## src/rtl/spi_reg_pkg.sv

```systemverilog
`default_nettype none
// ============================================================================
// Module   : spi_reg_pkg
// Purpose  : Shared types and constants for the SPI register bridge.
// Revision : 1.0 - initial release
// ============================================================================
package spi_reg_pkg;

   typedef enum logic [2:0] {
      IDLE    = 3'd0,
      CMD     = 3'd1,
      WRITE   = 3'd2,
      RD_REQ  = 3'd3,
      RD_LOAD = 3'd4,
      RD_WAIT = 3'd5
   } state_t;

   localparam int         CMD_WR_BIT    = 7;
   localparam logic [7:0] DEF_IDLE_BYTE = 8'h00;

endpackage
`default_nettype wire

```

## src/rtl/spi_reg_bridge_sync_2ff.sv

```systemverilog
`default_nettype none
// ============================================================================
// Module   : sync_2ff
// Purpose  : Single-bit two-flop synchronizer with selectable reset value.
// Revision : 1.0 - initial release
// ============================================================================
module sync_2ff #(
   parameter logic RST_VAL = 1'b1
) (
   input  logic clk,
   input  logic rst,
   input  logic d,
   output logic q
);

   logic meta;

   always_ff @(posedge clk or posedge rst) begin
      if (rst) begin
         meta <= RST_VAL;
         q    <= RST_VAL;
      end else begin
         meta <= d;
         q    <= meta;
      end
   end

endmodule
`default_nettype wire

```

## src/rtl/spi_reg_bridge.sv

```systemverilog
`default_nettype none
// ============================================================================
// Module   : spi_reg_bridge
// Purpose  : Decodes SPI command/data bytes into register reads and writes.
// Revision : 1.0 - initial release
// ============================================================================
module spi_reg_bridge
   import spi_reg_pkg::*;
#(
   parameter int         ADDR_WIDTH = 7,
   parameter int         AUTO_INC   = 1,
   parameter logic [7:0] IDLE_BYTE  = DEF_IDLE_BYTE
) (
   input  logic                  clk,
   input  logic                  rst,
   input  logic                  ss,
   input  logic [7:0]            rx_byte,
   input  logic                  rx_dv,
   output logic [7:0]            tx_byte,
   output logic                  tx_wr,
   output logic [ADDR_WIDTH-1:0] reg_addr,
   output logic [7:0]            reg_wdata,
   output logic                  reg_we,
   output logic                  reg_re,
   input  logic [7:0]            reg_rdata,
   output logic                  busy
);

   state_t                state, state_nxt;
   logic                  ss_n_s, ss_prev;
   logic [1:0]            settle_cnt;
   logic                  settled, ss_fall, ss_rise;
   logic [ADDR_WIDTH-1:0] addr_inc, addr_nxt;
   logic [7:0]            wdata_nxt, tx_hold, tx_hold_nxt;
   logic                  we_nxt, re_nxt, tx_wr_nxt;

   sync_2ff #(.RST_VAL(1'b1)) u_ss_sync (
      .clk (clk),
      .rst (rst),
      .d   (ss),
      .q   (ss_n_s)
   );

   // The synchronizer comes out of reset at 1; if ss is already low, its first
   // drop is the tail of a frame in progress and must not start a transaction.
   assign settled  = &settle_cnt;
   assign ss_fall  = settled & ss_prev & ~ss_n_s;
   assign ss_rise  = ~ss_prev & ss_n_s;
   assign addr_inc = reg_addr + ADDR_WIDTH'(1);
   assign busy     = (state != IDLE);
   // Read data is forwarded combinationally so tx_wr can land with it.
   assign tx_byte  = (state == RD_LOAD) ? reg_rdata : tx_hold;

   always_ff @(posedge clk or posedge rst) begin
      if (rst) begin
         state      <= IDLE;
         ss_prev    <= 1'b1;
         settle_cnt <= 2'd0;
         reg_addr   <= '0;
         reg_wdata  <= 8'h00;
         reg_we     <= 1'b0;
         reg_re     <= 1'b0;
         tx_wr      <= 1'b0;
         tx_hold    <= 8'h00;
      end else begin
         state      <= state_nxt;
         ss_prev    <= ss_n_s;
         if (!settled) begin
            settle_cnt <= settle_cnt + 2'd1;
         end
         reg_addr   <= addr_nxt;
         reg_wdata  <= wdata_nxt;
         reg_we     <= we_nxt;
         reg_re     <= re_nxt;
         tx_wr      <= tx_wr_nxt;
         tx_hold    <= tx_hold_nxt;
      end
   end

   always_comb begin
      state_nxt   = state;
      addr_nxt    = reg_addr;
      wdata_nxt   = reg_wdata;
      we_nxt      = 1'b0;
      re_nxt      = 1'b0;
      tx_wr_nxt   = 1'b0;
      tx_hold_nxt = tx_hold;
      if (ss_rise) begin
         state_nxt = IDLE;
      end else begin
         unique case (state)
            IDLE: begin
               if (ss_fall) begin
                  state_nxt   = CMD;
                  tx_wr_nxt   = 1'b1;
                  tx_hold_nxt = IDLE_BYTE;
               end
            end
            CMD: begin
               if (rx_dv) begin
                  addr_nxt = rx_byte[ADDR_WIDTH-1:0];
                  if (rx_byte[CMD_WR_BIT]) begin
                     state_nxt = WRITE;
                  end else begin
                     state_nxt = RD_REQ;
                     re_nxt    = 1'b1;
                  end
               end
            end
            WRITE: begin
               // Advance once the write strobe has been presented at this address.
               if (reg_we && (AUTO_INC != 0)) begin
                  addr_nxt = addr_inc;
               end
               if (rx_dv) begin
                  we_nxt    = 1'b1;
                  wdata_nxt = rx_byte;
               end
            end
            RD_REQ: begin
               state_nxt = RD_LOAD;
               tx_wr_nxt = 1'b1;
            end
            RD_LOAD: begin
               state_nxt   = RD_WAIT;
               tx_hold_nxt = reg_rdata;
            end
            RD_WAIT: begin
               if (rx_dv) begin
                  state_nxt = RD_REQ;
                  re_nxt    = 1'b1;
                  if (AUTO_INC != 0) begin
                     addr_nxt = addr_inc;
                  end
               end
            end
            default: begin
               state_nxt = IDLE;
            end
         endcase
      end
   end

endmodule
`default_nettype wire

```

## config.mk

```make
export PLATFORM = ihp-sg13g2
export DESIGN_NAME = spi_reg_bridge
export DESIGN_NICKNAME = d
export VERILOG_FILES = /design/src/rtl/spi_reg_pkg.sv /design/src/rtl/spi_reg_bridge_sync_2ff.sv /design/src/rtl/spi_reg_bridge.sv
export SDC_FILE = /design/constraint.sdc
export NUM_CORES = 1
export LEC_CHECK = 0
export BUFFER_PORTS_ARGS = -buffer_cell sg13g2_buf_2
export CELL_PAD_IN_SITES_DETAIL_PLACEMENT = 0
export CELL_PAD_IN_SITES_GLOBAL_PLACEMENT = 1
export CORE_ASPECT_RATIO = 1.5
export CORE_MARGIN = 25
export CORE_UTILIZATION = 42
export DETAILED_ROUTE_END_ITERATION = 6
export PLACE_DENSITY_LB_ADDON = 0.05
export SLEW_MARGIN = 20
export SYNTH_ARGS = -nofsm -noshare
export SYNTH_HDL_FRONTEND = slang
export SYNTH_HIERARCHICAL = 1
export SYNTH_SLANG_ARGS = --single-unit
export TNS_END_PERCENT = 20
```

## constraint.sdc

```tcl
create_clock -name clk -period 1.25 [get_ports clk]
set_clock_uncertainty 0.1 [all_clocks]
set_input_delay 0.25 -clock clk [delete_from_list [all_inputs] [get_ports clk]]
set_output_delay 0.25 -clock clk [all_outputs]
set_load 0.01 [all_outputs]
```

After elaboration in Yosys (flattened, before gate mapping)
Index checks and enable logic that the tools add are counted.
- logic and storage cells: 64
- register bits: 34
- input port bits: 20
- $add $sub $neg: 2
- muxes and demuxes: 23
- bitwise gates (word level): 6
- reductions and logical operators: 9
- eq/ne operators: 13
- operators with widths (operator ; number):
    $mux W7 ; 3
    $pmux W7 S3 ; 1
    $pmux W3 S6 ; 1
    $mux W8 ; 2
    $pmux W8 S2 ; 1
    $mux W3 ; 4
    $ne A2 B2 Y1 const B ; 5
    $mux W1 ; 9
    $ne A3 B3 Y1 const B ; 3
    $add A7 B1 Y7 const B ; 1
    $eq A3 B2 Y1 const B ; 2
    $eq A3 B3 Y1 const B ; 2
    $reduce_and A3 Y1 ; 2
    $reduce_bool A3 Y1 ; 2
    $reduce_and A5 Y1 ; 1
    $pmux W1 S2 ; 2
    $reduce_and A4 Y1 ; 1
    $and A1 B1 Y1 ; 3
    $eq A3 B1 Y1 const B ; 1
    $logic_not A3 Y1 ; 1
    $not A1 Y1 ; 3
    $add A2 B1 Y2 const B ; 1
    $reduce_and A2 Y1 ; 1
    $reduce_bool A2 Y1 ; 1

Depth between registers and ports, before layout
Gate-level depths: netlist (run 1).
- depth after elaboration: 6
- depth in mapped cells: 8
- gate-level depth less buffers: 5

Cells and area by module
The synthesis (run 1) kept the hierarchy.
- modules (own cells, without submodules) (module ; instances ; cells each ; area an instance (µm²)):
    spi_reg_bridge ; 1 ; 160 ; 2944.6
    sync_2ff ; 1 ; 5 ; 119.8

Worst setup path before layout (run 1)
Ideal clock, no wire load.
- path type: register to output
- from: register state[1]
- to: output tx_byte[6]
- setup slack: 0.132 ns
- arrival time: 0.768 ns
- stages on the path, launching flop included: 6
- path through: dfrbpq_1 buf_4 nor2_1 buf_1 and3_1 a21o_1
- cells in the longest elaborated chain, start to end: 2
- ends and longest elaborated chain (item ; line ; text):
    from (decl) ; spi_reg_bridge.sv:29 ; state_t state, state_nxt;
    from (signal assigned) ; spi_reg_bridge.sv:66 ; state <= state_nxt;
    $eq A3 B3 Y1 ; spi_reg_bridge.sv:52 ; assign tx_byte = (state == RD_LOAD) ? reg_rdata : tx_hold;
    $mux W8 ; spi_reg_bridge.sv:52 ;
    to (decl) ; spi_reg_bridge.sv:19 ; output logic [7:0] tx_byte,
Every way passes these cells.

Worst setup path in the final report (run 1)
- from: register state[1]
- to: output tx_byte[5]
Same word-level chain as after synthesis.

==> flow_summary.ini, run 1 <==
[outcome]
status = finished, final reports clean

[grt]
grt_pass1_wl_um = 9860
grt_overflow = 0
grt_pass1_vias = 1468
grt_max_degree = 9
antenna_found_initial = 0
grt_usage = 0.0507

[floorplan]
n_tap_cell = 0
io_pins = 47
die-area_mm2 = 0.0185
rows = 27
die_x_um = 120
fp.dieH_um = 155
core_mm2 = 0.00705
initial_core_util = 0.434

[routing]
drt_iter0_markers = 77
top_layer = Metal4
metal2_length_um = 3790
wl_per_cell_um = 26.2
drt-pass1-iter-count = 4
viasPerCell = 5.77
num_vias = 1420
drc_errors = 0
wl_metal4_um = 128
wirelength_um = 6440
postRouteAntennaNets = 0
wl_metal3_um = 2510

[worst_setup_path]
required_ns = 0.90
reg2reg_to = reg_addr[6]$_DFFE_PP0P_
start_kind = register
endpoint_kind = output pin
arrival_ns = 0.89
r2r_slack_ns = 0.06
cp_max_fo = 8
path_class = reg2out
reg2reg_depth = 7
r2r_start = state[1]$_DFFE_PP0P_

[pwr]
p_leak_nw = 221
power.density_mw_per_mm2 = 1080
finalPower_mw = 4.14
ir_drop_v = 0.00816

[timing]
drv_fanout = 0
setup_viol = 0
final.setup.tns_ns = 0
tightest_slew_ns = 0.213
rsz0062_at_grt = yes
drv_slew = 0
fin_crit_sh = 0.995
finalHoldViolations = 0
hold_ws_ns = 0.0324
min_period_ns = 1.24
slew_headroom = 0.915
fmax_ghz = 0.804

[yosys]
ys_types = 32
synth_common_cells = 34 x dfrbpq_1, 18 x o21ai_1, 16 x mux2_1
synth.most_common_cell = dfrbpq_1
synthFlopType = dfrbpq_1
netlist_instances = 165
synth_fp_nets = 185
synth_area_per_cell_um2 = 18.6
ys_warn_count = 4
synth_top_area_cell = dfrbpq_1
synthTopCellsByArea = dfrbpq_1 54%, mux2_1 9.5%, o21ai_1 5.3%, nand2b_1 3.3%, buf_8 3.1%
synthesis.area_mm2 = 0.00306
ys_ff_latch = 34
synth.yosys.seq_area_share = 0.544
synth_top_cell_area_share = 0.544

[worst_hold_path]
hp-start = ss
hold_path.class = in2reg
holdPathEnd = u_ss_sync/meta$_DFF_PP1_
holdPathStages = 2

[run]
cap_violations = 0

[layout]
final_util = 0.542
nNetsFinal = 262
nFillCells = 424
drive_gt1_frac = 0.337
area_delta_synth_final_pct = 24.8
diodes = 0

[placed_design]
io_buffers = 46
hpwl_um = 4930
routabilityCongestion = 0.498

[clock_network]
htreeDepth = 3
cts_sinks = 34
clk_pin_slew_ns = 0.04
clkLatencyLatePin_ns = 0.22
cts_inserted_buffers = 9
cts-root-buf = buf_4
cts_buffer_depth = 2
cts-hold-fix-buffers = 0
cts_tree = done
-- sequential cells by signal, indices dropped and copies added (netlist names) --
signal and flops:
tx_hold 8, u_ss_sync/meta 1, ss_prev 1, settle_cnt 2
reg_addr 7, state 3, tx_wr 1, reg_wdata 8
u_ss_sync/q 1, reg_re 1, reg_we 1
-- critical path: stages, from the launching register on --
cell,delay [ns]
dfrbpq_2,0.19
nor2_2,0.09
nand2_2,0.07
buf_8,0.10
mux2_1,0.14
buf_2,0.09
-- cell type report --
| cell class | count | area, um2 | share of cell area |
|---|---|---|---|
| Sequential cell | 34 | 1670 | 0.437 |
| Multi-Input combinational cell | 103 | 1140 | 0.299 |
| Timing Repair Buffer | 76 | 744 | 0.194 |
| Clock buffer | 9 | 131 | 0.0342 |
| Inverter | 18 | 103 | 0.0270 |
| Clock inverter | 6 | 32.7 | 0.00854 |
-- worst max path at each step --
stage	end	start	depth (start not counted)
final	tx_byte[5]	state[1]$_DFFE_PP0P_	5
after global routing	tx_byte[1]	state[1]$_DFFE_PP0P_	5
after CTS	tx_byte[5]	state[1]$_DFFE_PP0P_	5
after detailed placement	reg_addr[0]$_DFFE_PP0P_	state[0]$_DFFE_PP0P_	7
after global placement	reg_addr[0]$_DFFE_PP0P_	state[0]$_DFFE_PP0P_	7
after floorplan	tx_byte[6]	state[1]$_DFFE_PP0P_	5
-- per-layer routing --
metal,GRT usage,up-vias
Metal5,0,-
Metal2,0.142,657
Metal4,0,0
Metal3,0.0689,16
Metal1,-,747
-- metrics by stage --
| step | worst slack, ns | std cells | cell area [um2] |
|---|---|---|---|
| after detailed placement | 0.00763 | 220 | 3520 |
| after global routing | -0.0683 | 246 | 3820 |
| after global placement | 0.0434 | 220 | 3520 |
| after floorplan | 0.132 | 165 | 3060 |
| after CTS | -0.00926 | 241 | 3770 |
| final | 0.00628 | 246 | 3820 |
-- report_power, final --
part,total (mW),switching [mW],internal [mW]
sequential,2.16,0.146,2.01
combinational,1.44,0.703,0.736
clock,0.544,0.266,0.278
total,4.14,1.12,3.03
-- cells by family after synthesis --
logic type | count (synthesis) | synth area share
compound gates | 32 | 0.102
simple gates | 55 | 0.175
flops | 34 | 0.544
mux | 16 | 0.0947
buf+inv | 28 | 0.0847
-- cells in the final DEF, fill, tap and decap left out --
cell      count
buf_2        53
dfrbpq_1     31
inv_1        21
o21ai_1      18
mux2_1       16
buf_1        16
nand2b_1     11
buf_4        11
nand2_1      10
nand4_1       8
a21oi_1       6
a22oi_1       5
buf_8         5
nand3_1       4
nor2b_1       3
dfrbpq_2      3
inv_2         3
or2_1         2
and2_1        2
nor2_2        2
and3_1        2
nand2_2       2
nor2_1        2
or2_2         1
nand3b_1      1
and4_1        1
a21oi_2       1
nor3_2        1
nor4_2        1
nor3_1        1
a21o_1        1
a221oi_1      1
nor4_1        1
-- timing repair --
action,in CTS,in global routing
endpoints found under the setup margin,10,14
cloned,0,0
pin swaps,2,3
resized for setup,5,4
setup buffers,6,5
(Power assumes the default switching activity.)
==> run 2, diff against run 1 <==
Settings changed: MAX_ROUTING_LAYER set to Metal4.
==> run 2 against run 1 <==
  * The run now ends with negative setup slack unresolved
  * Critical path depth unchanged
  * First-iteration DRC count is 7.8% lower
  * Sequential power barely moved
  * Count of clock-buffer cells in the layout did not move
  * Combinational power about the same
  * Clock power grew 0.9%
  * Critical endpoint unchanged
  * Largest cell class unchanged
==> flow_summary.ini, run 2 (synthesis gave the netlist of run 1 again) <==
[grt]
grt_overflow = 0
grt_pass1_vias = 1480
grt_max_degree = 9
grt_usage = 0.0699
antenna_found_initial = 0
grt_pass1_wl_um = 9860

[pwr]
power.density_mw_per_mm2 = 1080
p_leak_nw = 221
finalPower_mw = 4.15
ir_drop_v = 0.00817

[timing]
drv_fanout = 0
hold_ws_ns = 0.0278
finalHoldViolations = 0
rsz0062_at_grt = yes
slew_headroom = 0.915
fin_ws_ns = -0.000176
fin_crit_sh = 1.00
tightest_slew_ns = 0.213
min_period_ns = 1.25
final.setup.tns_ns = -0.000176
setup_viol = 1
fmax_ghz = 0.800
drv_slew = 0

[routing]
drt-pass1-iter-count = 4
postRouteAntennaNets = 0
metal2_length_um = 3830
viasPerCell = 5.84
wirelength_um = 6460
wl_per_cell_um = 26.3
num_vias = 1436
drc_errors = 0
wl_metal4_um = 78
top_layer = Metal4
wl_metal3_um = 2560
drt_iter0_markers = 71

[outcome]
status = complete, but fails checks
violations = negative setup slack

[floorplan]
die_x_um = 120
initial_core_util = 0.434
fp.dieH_um = 155
core_mm2 = 0.00705
io_pins = 47
n_tap_cell = 0
rows = 27
die-area_mm2 = 0.0185

[placed_design]
routabilityCongestion = 0.617
place_inst = 220
postPlaceCellArea_mm2 = 0.00352
io_buffers = 46
preCtsSetupSlack_ns = 0.00763
hpwl_um = 4930

[worst_setup_path]
path_class = reg2out
cp_max_fo = 8
required_ns = 0.90
start_kind = register
endpoint_kind = output pin
reg2reg_depth = 7
arrival_ns = 0.90

[clock_network]
htreeDepth = 3
clkLatencyLatePin_ns = 0.23
cts_buffer_depth = 2
cts_inserted_buffers = 9
cts-root-buf = buf_4
cts_tree = done
clk_pin_slew_ns = 0.04
cts_sinks = 34

[layout]
final_common_cell = buf_2
final_util = 0.542
diodes = 0
fin_cells = 246
top_regs = reg_wdata (8), tx_hold (8), reg_addr (7)
regArea_mm2 = 0.00167
drive_gt1_frac = 0.337
area_delta_synth_final_pct = 24.8
final_cell_mix = 53 x buf_2, 31 x dfrbpq_1, 21 x inv_1, 18 x o21ai_1
nNetsFinal = 262
final_cell_area_mm2 = 0.00382
nFillCells = 424
multi_input_area_mm2 = 0.00114

[worst_hold_path]
holdPathStages = 2
hold_path.class = in2reg

[run]
cap_violations = 0
## run 2: critical path, stage by stage (launching register included)
cell,delay (ns)
dfrbpq_2,0.19
nor2_2,0.09
nand2_2,0.07
buf_8,0.10
mux2_1,0.14
buf_2,0.09
## run 2: worst paths after layout
kind | slack, ns | to | from
max in group asynchronous | 0.48 | settle_cnt[1]$_DFFE_PP0N_ | rst
min reg2reg | 0.09 | u_ss_sync/q$_DFF_PP1_ | u_ss_sync/meta$_DFF_PP1_
max | -0.0002 | tx_byte[5] | state[1]$_DFFE_PP0P_
max reg2reg | 0.05 | reg_addr[6]$_DFFE_PP0P_ | state[1]$_DFFE_PP0P_
min in group asynchronous | 0.12 | u_ss_sync/q$_DFF_PP1_ | rst
min | 0.03 | u_ss_sync/meta$_DFF_PP1_ | ss
## run 2: area by class of cell
class	count	share of cell area
clock inverters	6	0.00854
multi-input cells	103	0.299
clock buffers	9	0.0342
inverters	18	0.0270
repair buffers	76	0.194
flip-flops and latches	34	0.437
## run 2: repair_timing
item	in CTS	in global routing
pin swaps	2	3
resized for setup	5	4
setup buffers	6	5
endpoints found under the setup margin	10	14
hold buffers	0	0
## run 2: routing by layer
layer | global-route usage | vias to the layer above
Metal5 | - | -
Metal4 | 0 | 0
Metal3 | 0.0693 | 22
Metal2 | 0.140 | 667
Metal1 | - | 747
## run 2: report_power, final
part,switching [mW],internal [mW]
combinational,0.704,0.736
sequential,0.146,2.01
clock,0.271,0.278
==> run 3, diff against run 2 <==
Settings changed: RECOVER_POWER set to 100.
==> run 3 against run 2 <==
  * The flow still finishes with violations (negative setup slack)
  * Register-to-register slack about the same
  * Clock power about the same
  * Wire length up 0.23%
  * Final cell count unchanged
  * Utilization down 1.4 points
  * Die area unchanged
  * Via count down 0.97%
  * Critical endpoint unchanged
  * Largest power group unchanged
==> flow_summary.ini, run 3 (synthesis gave the netlist of run 1 again) <==
[layout]
nNetsFinal = 262
diodes = 0
area_delta_synth_final_pct = 21.6
multi_input_area_mm2 = 0.00114
final_cell_mix = 40 x buf_1, 32 x buf_2, 31 x dfrbpq_1, 23 x inv_1, 18 x o21ai_1
drive_gt1_frac = 0.228
final_common_cell = buf_1
nFillCells = 439
regArea_mm2 = 0.00167
top_regs = reg_wdata (8), tx_hold (8), reg_addr (7)
final_util = 0.528
fin_cells = 246

[routing]
wirelength_um = 6480
drc_errors = 0
drt_iter0_markers = 88
num_vias = 1422
wl_per_cell_um = 26.3
postRouteAntennaNets = 0
drt-pass1-iter-count = 4
viasPerCell = 5.78

[worst_setup_path]
arrival_ns = 0.90
endpoint_kind = output pin
start_kind = register
path_class = reg2out
required_ns = 0.90
cp_max_fo = 8

[placed_design]
preCtsSetupSlack_ns = 0.00763
io_buffers = 46
place_inst = 220
hpwl_um = 4930
routabilityCongestion = 0.617

[clock_network]
clk_pin_slew_ns = 0.04
cts_sinks = 34
clkLatencyLatePin_ns = 0.23
cts-root-buf = buf_4
cts_inserted_buffers = 9
cts-hold-fix-buffers = 0
cts_tree = done
cts_buffer_depth = 2
htreeDepth = 3

[floorplan]
io_pins = 47
initial_core_util = 0.434
die_x_um = 120
rows = 27
die-area_mm2 = 0.0185
core_mm2 = 0.00705
n_tap_cell = 0
fp.dieH_um = 155

[timing]
min_period_ns = 1.25
slew_headroom = 0.902
fin_ws_ns = -0.000502
finalHoldViolations = 0
hold_ws_ns = 0.0327
fmax_ghz = 0.800
tightest_slew_ns = 0.246
fin_crit_sh = 1.00
setup_viol = 1
drv_fanout = 0
drv_slew = 0
rsz0062_at_grt = yes

[pwr]
p_leak_nw = 223
p_switching_mw = 1.11
swShare = 0.273
power_frac_clock = 0.134
power.density_mw_per_mm2 = 1090
ir_drop_v = 0.00871
p_seq_frac = 0.529
p_int_mw = 2.96
power_frac_comb = 0.337

[grt]
grt_overflow = 0
antenna_found_initial = 0
grt_pass1_vias = 1480
grt_pass1_wl_um = 9860
grt_usage = 0.0699
grt_max_degree = 9

[run]
cap_violations = 0

[worst_hold_path]
hold_path.class = in2reg

[outcome]
violations = negative setup slack
status = complete, but fails checks
## run 3: through the flow
step	area [um2]	total power, mW	TNS (ns)
floorplan	3060	3.01	0
CTS	3770	4.15	-0.0195
global placement	3520	3.49	0
detailed placement	3520	3.51	0
global route	3730	4.34	-0.790
finish	3730	4.08	-0.000502
## run 3: worst max-delay path, cell delays in order (launching register included)
cell and delay (ns):
dfrbpq_2 0.20, nor2_2 0.08, nand2_2 0.07, buf_8 0.10
mux2_1 0.14, buf_2 0.09
## run 3: cell type report
type | instances | area share
clock inverter | 6 | 0.00876
timing repair buffer | 76 | 0.176
clock buffer | 9 | 0.0351
multi-input combinational | 103 | 0.305
sequential | 34 | 0.448
inverter | 18 | 0.0268
## run 3: final timing paths
check | cells after the start | startpoint | endpoint | slack (ns)
min in group asynchronous | 2 | rst | u_ss_sync/q$_DFF_PP1_ | 0.15
worst max-delay path | 5 | state[0]$_DFFE_PP0P_ | tx_byte[5] | -0.0005
worst min-delay path | 2 | ss | u_ss_sync/meta$_DFF_PP1_ | 0.03
worst max register to register | 7 | state[1]$_DFFE_PP0P_ | reg_addr[1]$_DFFE_PP0P_ | 0.05
max in group asynchronous | 4 | rst | tx_hold[6]$_DFFE_PP0P_ | 0.31
worst min register to register | 0 | u_ss_sync/meta$_DFF_PP1_ | u_ss_sync/q$_DFF_PP1_ | 0.10
## run 3: power by group through the flow
| stage | clock network, mW | registers [mW] | logic [mW] |
|---|---|---|---|
| CTS | 0.565 | 2.16 | 1.43 |
| detailed placement | 0 | 2.19 | 1.32 |
| floorplan | 0 | 2.19 | 0.820 |
| global route | 0.616 | 2.19 | 1.54 |
| global placement | 0 | 2.18 | 1.31 |
| finish | 0.547 | 2.16 | 1.37 |
## run 3: metal layers
layer / wire (um) / global-route usage / share of wire / up-vias
Metal3: 2600 / 0.0693 / 0.40 / 10
Metal2: 3830 / 0.140 / 0.59 / 662
Metal4: 47 / 0 / 0.0073 / 0
Metal5: 0 / - / 0 / -
Metal1: - / - / - / 750
## run 3: what timing repair did
item                                    4_1_cts  5_1_grt
endpoints found under the setup margin       10       14
setup buffers                                 6        5
pin swaps                                     2        3
resized for setup                             5        4
